==> config.mk <==
export PLATFORM = ihp-sg13g2
export DESIGN_NAME = memory
export DESIGN_NICKNAME = d
export VERILOG_FILES = /design/src/rtl/memory.sv
export SDC_FILE = /design/constraint.sdc
export NUM_CORES = 2
export LEC_CHECK = 0
export BUFFER_PORTS_ARGS = -buffer_cell sg13g2_buf_2
export CAP_MARGIN = 10
export CELL_PAD_IN_SITES_DETAIL_PLACEMENT = 0
export CELL_PAD_IN_SITES_GLOBAL_PLACEMENT = 1
export CORE_ASPECT_RATIO = 0.8
export CORE_MARGIN = 25
export CORE_UTILIZATION = 55
export CTS_CLUSTER_DIAMETER = 200
export DETAILED_ROUTE_END_ITERATION = 8
export PLACE_DENSITY = 0.92
export RECOVER_POWER = 50
export SLEW_MARGIN = 40
export SYNTH_ARGS = -nofsm -noshare
export SYNTH_HDL_FRONTEND = slang
export SYNTH_SLANG_ARGS = --single-unit
==> constraint.sdc <==
create_clock -name clk -period 1.9 [get_ports clk]
set_input_delay 0.095 -clock clk [delete_from_list [all_inputs] [get_ports clk]]
set_output_delay 0.095 -clock clk [all_outputs]
set_load 0.05 [all_outputs]
==> src/rtl/memory.sv <==
// Byte-wide single-port data RAM for the memory stage: synchronous write,
// combinational read, asynchronous active-low clear of the whole array.
module memory #(
  parameter int DATA_WIDTH = 8,
  parameter int ADDR_WIDTH = 8,
  parameter int DEPTH      = 2 ** ADDR_WIDTH
) (
  input  logic                  clk,
  input  logic                  rst,
  input  logic [ADDR_WIDTH-1:0] address,
  input  logic                  mem_read,
  input  logic                  mem_write,
  input  logic [DATA_WIDTH-1:0] write_data,
  output logic [DATA_WIDTH-1:0] out_data
);

  logic [DATA_WIDTH-1:0] mem [DEPTH];

  // Reset wins over a write pending in the same cycle, leaving the array all zero.
  always_ff @(posedge clk or negedge rst) begin
    if (!rst) begin
      for (int i = 0; i < DEPTH; i++) begin
        mem[i] <= '0;
      end
    end else if (mem_write) begin
      mem[address] <= write_data;
    end
  end

  // No write bypass: a same-cycle read shows the old word until the edge.
  assign out_data = mem_read ? mem[address] : '0;

endmodule

==> impl_metrics.toml <==
[worst_setup_path]
crit_chain = "buf_2 > buf_16 > buf_8 > buf_2 > mux4_1 > mux2_1 > a22oi_1 > nand2_1 > nor3_2 > nand4_1 > a221oi_1 > nor2_2 > buf_8"
crit_slowest_cell = "a22oi_1"
cp.arrival_ps = 2390
end_kind = "output pin"
critical_path_required_ps = 1800
path_buf_inv = 5
crit_path_max_fanout = 8
cp_top_family = "compound AO/OA/AOI/OAI gates"
cpPeakStageDelay_ps = 500
cp-start-kind = "input pin"
timing_worst_setup_path_type = "in2out"

[synth]
synth.net_count = 6303
synth-seq-cells = 2048
syn_inst = 6283
syn-cell-area_mm2 = 0.1762
synthTopCellsByArea = "dfrbpq_1, mux2_1, mux4_1"
yosysTopAreaCell = "dfrbpq_1"
avgSynthCellArea_um2 = 28.05
ys_seq_area_share_pct = 56.93
ys_types = 35
synth_top_cell_area_share_pct = 56.93
yosys_warnings = 1

[pwr]
swShare_pct = 16.01
powerDensity_mw_per_mm2 = 525.4
ir_drop_uv = 10090
p_sw_mw = 17.23
power_leakage_nw = 9054
power_frac_clock_pct = 36.4
seq_power_share_pct = 57.5
combinationalPowerShare_pct = 6.1
p_int_mw = 90.41

[finish]
drive_above_1_share_pct = 16.20
antenna_cells = 0
instances_no_fill = 7714
largest_reg_flops = 2048
synthToLayoutAreaGrowth_pct = 16.26
nNetsFinal = 7736
fillers = 12610
reg.largest.list = "mem (2048)"
regMostFlops = "mem"

[sta]
timing.setup.tns_ps = -2649
slew_headroom_pct = 74.51
drv_fanout = 1
fmax_ghz = 0.4032
skew_ps = 0
maxSlewViolCount = 0
finalSetupViolCount = 8
rsz0062_at_grt = "true"
hold_viol_final = 0
setup_ws_ps = -580.1
tightest_slew_ps = 639.1
period_needed_ps = 2480
hold_ws_ps = 144.4
min_period_over_period_pct = 130.5

[global_routing]
grt_pass1_vias = 64640
grt.overflow.total = 0
grt_pass1_wl_um = 585000
antenna_found_initial = 1
grt_max_degree = 17
grt_usage_pct = 13.57

[min_path]
hold_path.class = "in2reg"

[cts]
cts.clk_slew.worst_paths_ps = 20
cts_buffer_depth = 4
cts-root-buf = "buf_16"
htree_levels = 6
clkLatencyLatePin_ps = 450
numCtsBuffers = 337
cts_sinks = 2048
cts_tree = "built"

[floorplanning]
ios = 28
start_util_pct = 55.45
nWellTaps = 0
die_w_um = 682.9
die_h_um = 556.3
core_region_area_mm2 = 0.3178
rows = 133
die_area_mm2 = 0.3799

[detailed_routing]
post_drt_wl_per_cell_um = 53.50
wl_um = 412700
drt_iter0_drc = 4981
firstDrtPassIters = 5
avgViaCountPerCell = 7.937
antenna_left = 0
drcViolationCount = 0
via_count = 61230

[placement]
place.gp.congestion = 0.5693
dpl.hpwl_um = 305600
port_buffers = 27
dp_cells = 7368

[job]
drv_cap = 0

[run_status]
status = "finished with violations"
violations = "fanout limit, setup timing"
[worst reg2reg max path, stage delays in order (launching register included)]
cell and delay, ps:
dfrbpq_2 190, buf_1 70, mux2_1 120
[final timing paths]
| kind | depth (start not counted) | endpoint | slack [ps] | startpoint |
|---|---|---|---|---|
| max in group asynchronous | 5 | mem[1815] | 200 | rst |
| min in group asynchronous | 3 | mem[744] | 620 | rst |
| hold reg to reg | 1 | mem[538] | 310 | mem[538] |
| setup / recovery | 13 | out_data[0] | -580 | address[0] |
| hold / removal | 3 | mem[1204] | 140 | write_data[4] |
| setup reg to reg | 2 | mem[1938] | 1390 | mem[1938] |
[repair_timing]
item                                    in CTS  in global routing
hold buffers                                 4                  0
endpoints found under the setup margin       8                  8
setup buffers                                9                  4
endpoints found under the hold margin       22                  0
pin swaps                                   35                 37
gates resized for setup                     55                 32
[synth_stat cells, drive strengths merged]
| cell type | n |
|---|---|
| mux2 | 2115 |
| dfrbpq | 2048 |
| buf | 768 |
| mux4 | 535 |
| nor2 | 250 |
| nand2 | 130 |
| a22oi | 99 |
| nand2b | 60 |
| o21ai | 58 |
| nand3 | 37 |
| a21oi | 34 |
| nand4 | 28 |
| and2 | 23 |
| a221oi | 22 |
| nor3 | 17 |
| nor2b | 13 |
| or2 | 11 |
| inv | 8 |
| and3 | 7 |
| a21o | 6 |
| nor4 | 6 |
| and4 | 5 |
| nand3b | 1 |
| or3 | 1 |
| or4 | 1 |
[cell families after synthesis]
logic type / Yosys count / synth area share, %
AO/OA/AOI/OAI: 219 / 1.311
AND/OR/NAND/NOR: 590 / 2.774
buffers and inverters: 776 / 5.639
flip-flops: 2048 / 56.93
multiplexers: 2650 / 33.34
[placed cells by master, fill, tap and decap left out, drive strengths merged]
cell,synthesis,final
buf,768,2195
mux2,2115,2115
dfrbpq,2048,2048
mux4,535,535
nor2,250,250
nand2,130,130
a22oi,99,99
nand2b,60,60
o21ai,58,58
nand3,37,37
a21oi,34,34
nand4,28,28
and2,23,23
a221oi,22,22
nor3,17,17
nor2b,13,13
or2,11,11
inv,8,8
and3,7,7
a21o,6,6
nor4,6,6
and4,5,5
dlygate4sd3,0,4
or4,1,1
or3,1,1
nand3b,1,1
[per-layer routing]
| layer | vias to the layer above | track usage, % | wire [µm] |
|---|---|---|---|
| Metal5 | - | 0.3276 | 3452 |
| Metal4 | 139 | 1.059 | 20190 |
| Metal3 | 2090 | 23.80 | 198500 |
| Metal2 | 30810 | 29.55 | 190600 |
| Metal1 | 28190 | - | - |
[power groups by stage]
stage               registers, mW  clock network [mW]  logic (mW)
global route                 62.0                40.3        6.80
floorplan                    62.1                   0        3.85
global placement             62.2                   0        6.16
finish                       61.9                39.2        6.55
detailed placement           62.3                   0        6.32
CTS                          61.9                38.8        6.44
[final cells by class]
cell class | count | area (µm²) | area share [%]
clock buffers | 337 | 15290 | 7.461
repair buffers | 1862 | 23100 | 11.27
flip-flops and latches | 2048 | 100400 | 48.99
inverters | 8 | 48.99 | 0.02391
multi-input cells | 3459 | 66090 | 32.26
[stage by stage]
stage               power, mW  setup slack, ps  utilization, %  area (µm²)
detailed placement      68.65           -762.3           59.58      189300
floorplan               65.92            369.6               -      176200
finish                  107.7           -580.1           64.47      204900
global placement        68.41           -823.2           59.57      189300
global route            109.2           -811.8           64.47      204900
CTS                     107.2           -719.9           64.49      205000
Note: power is estimated with default switching activity, not from simulation.
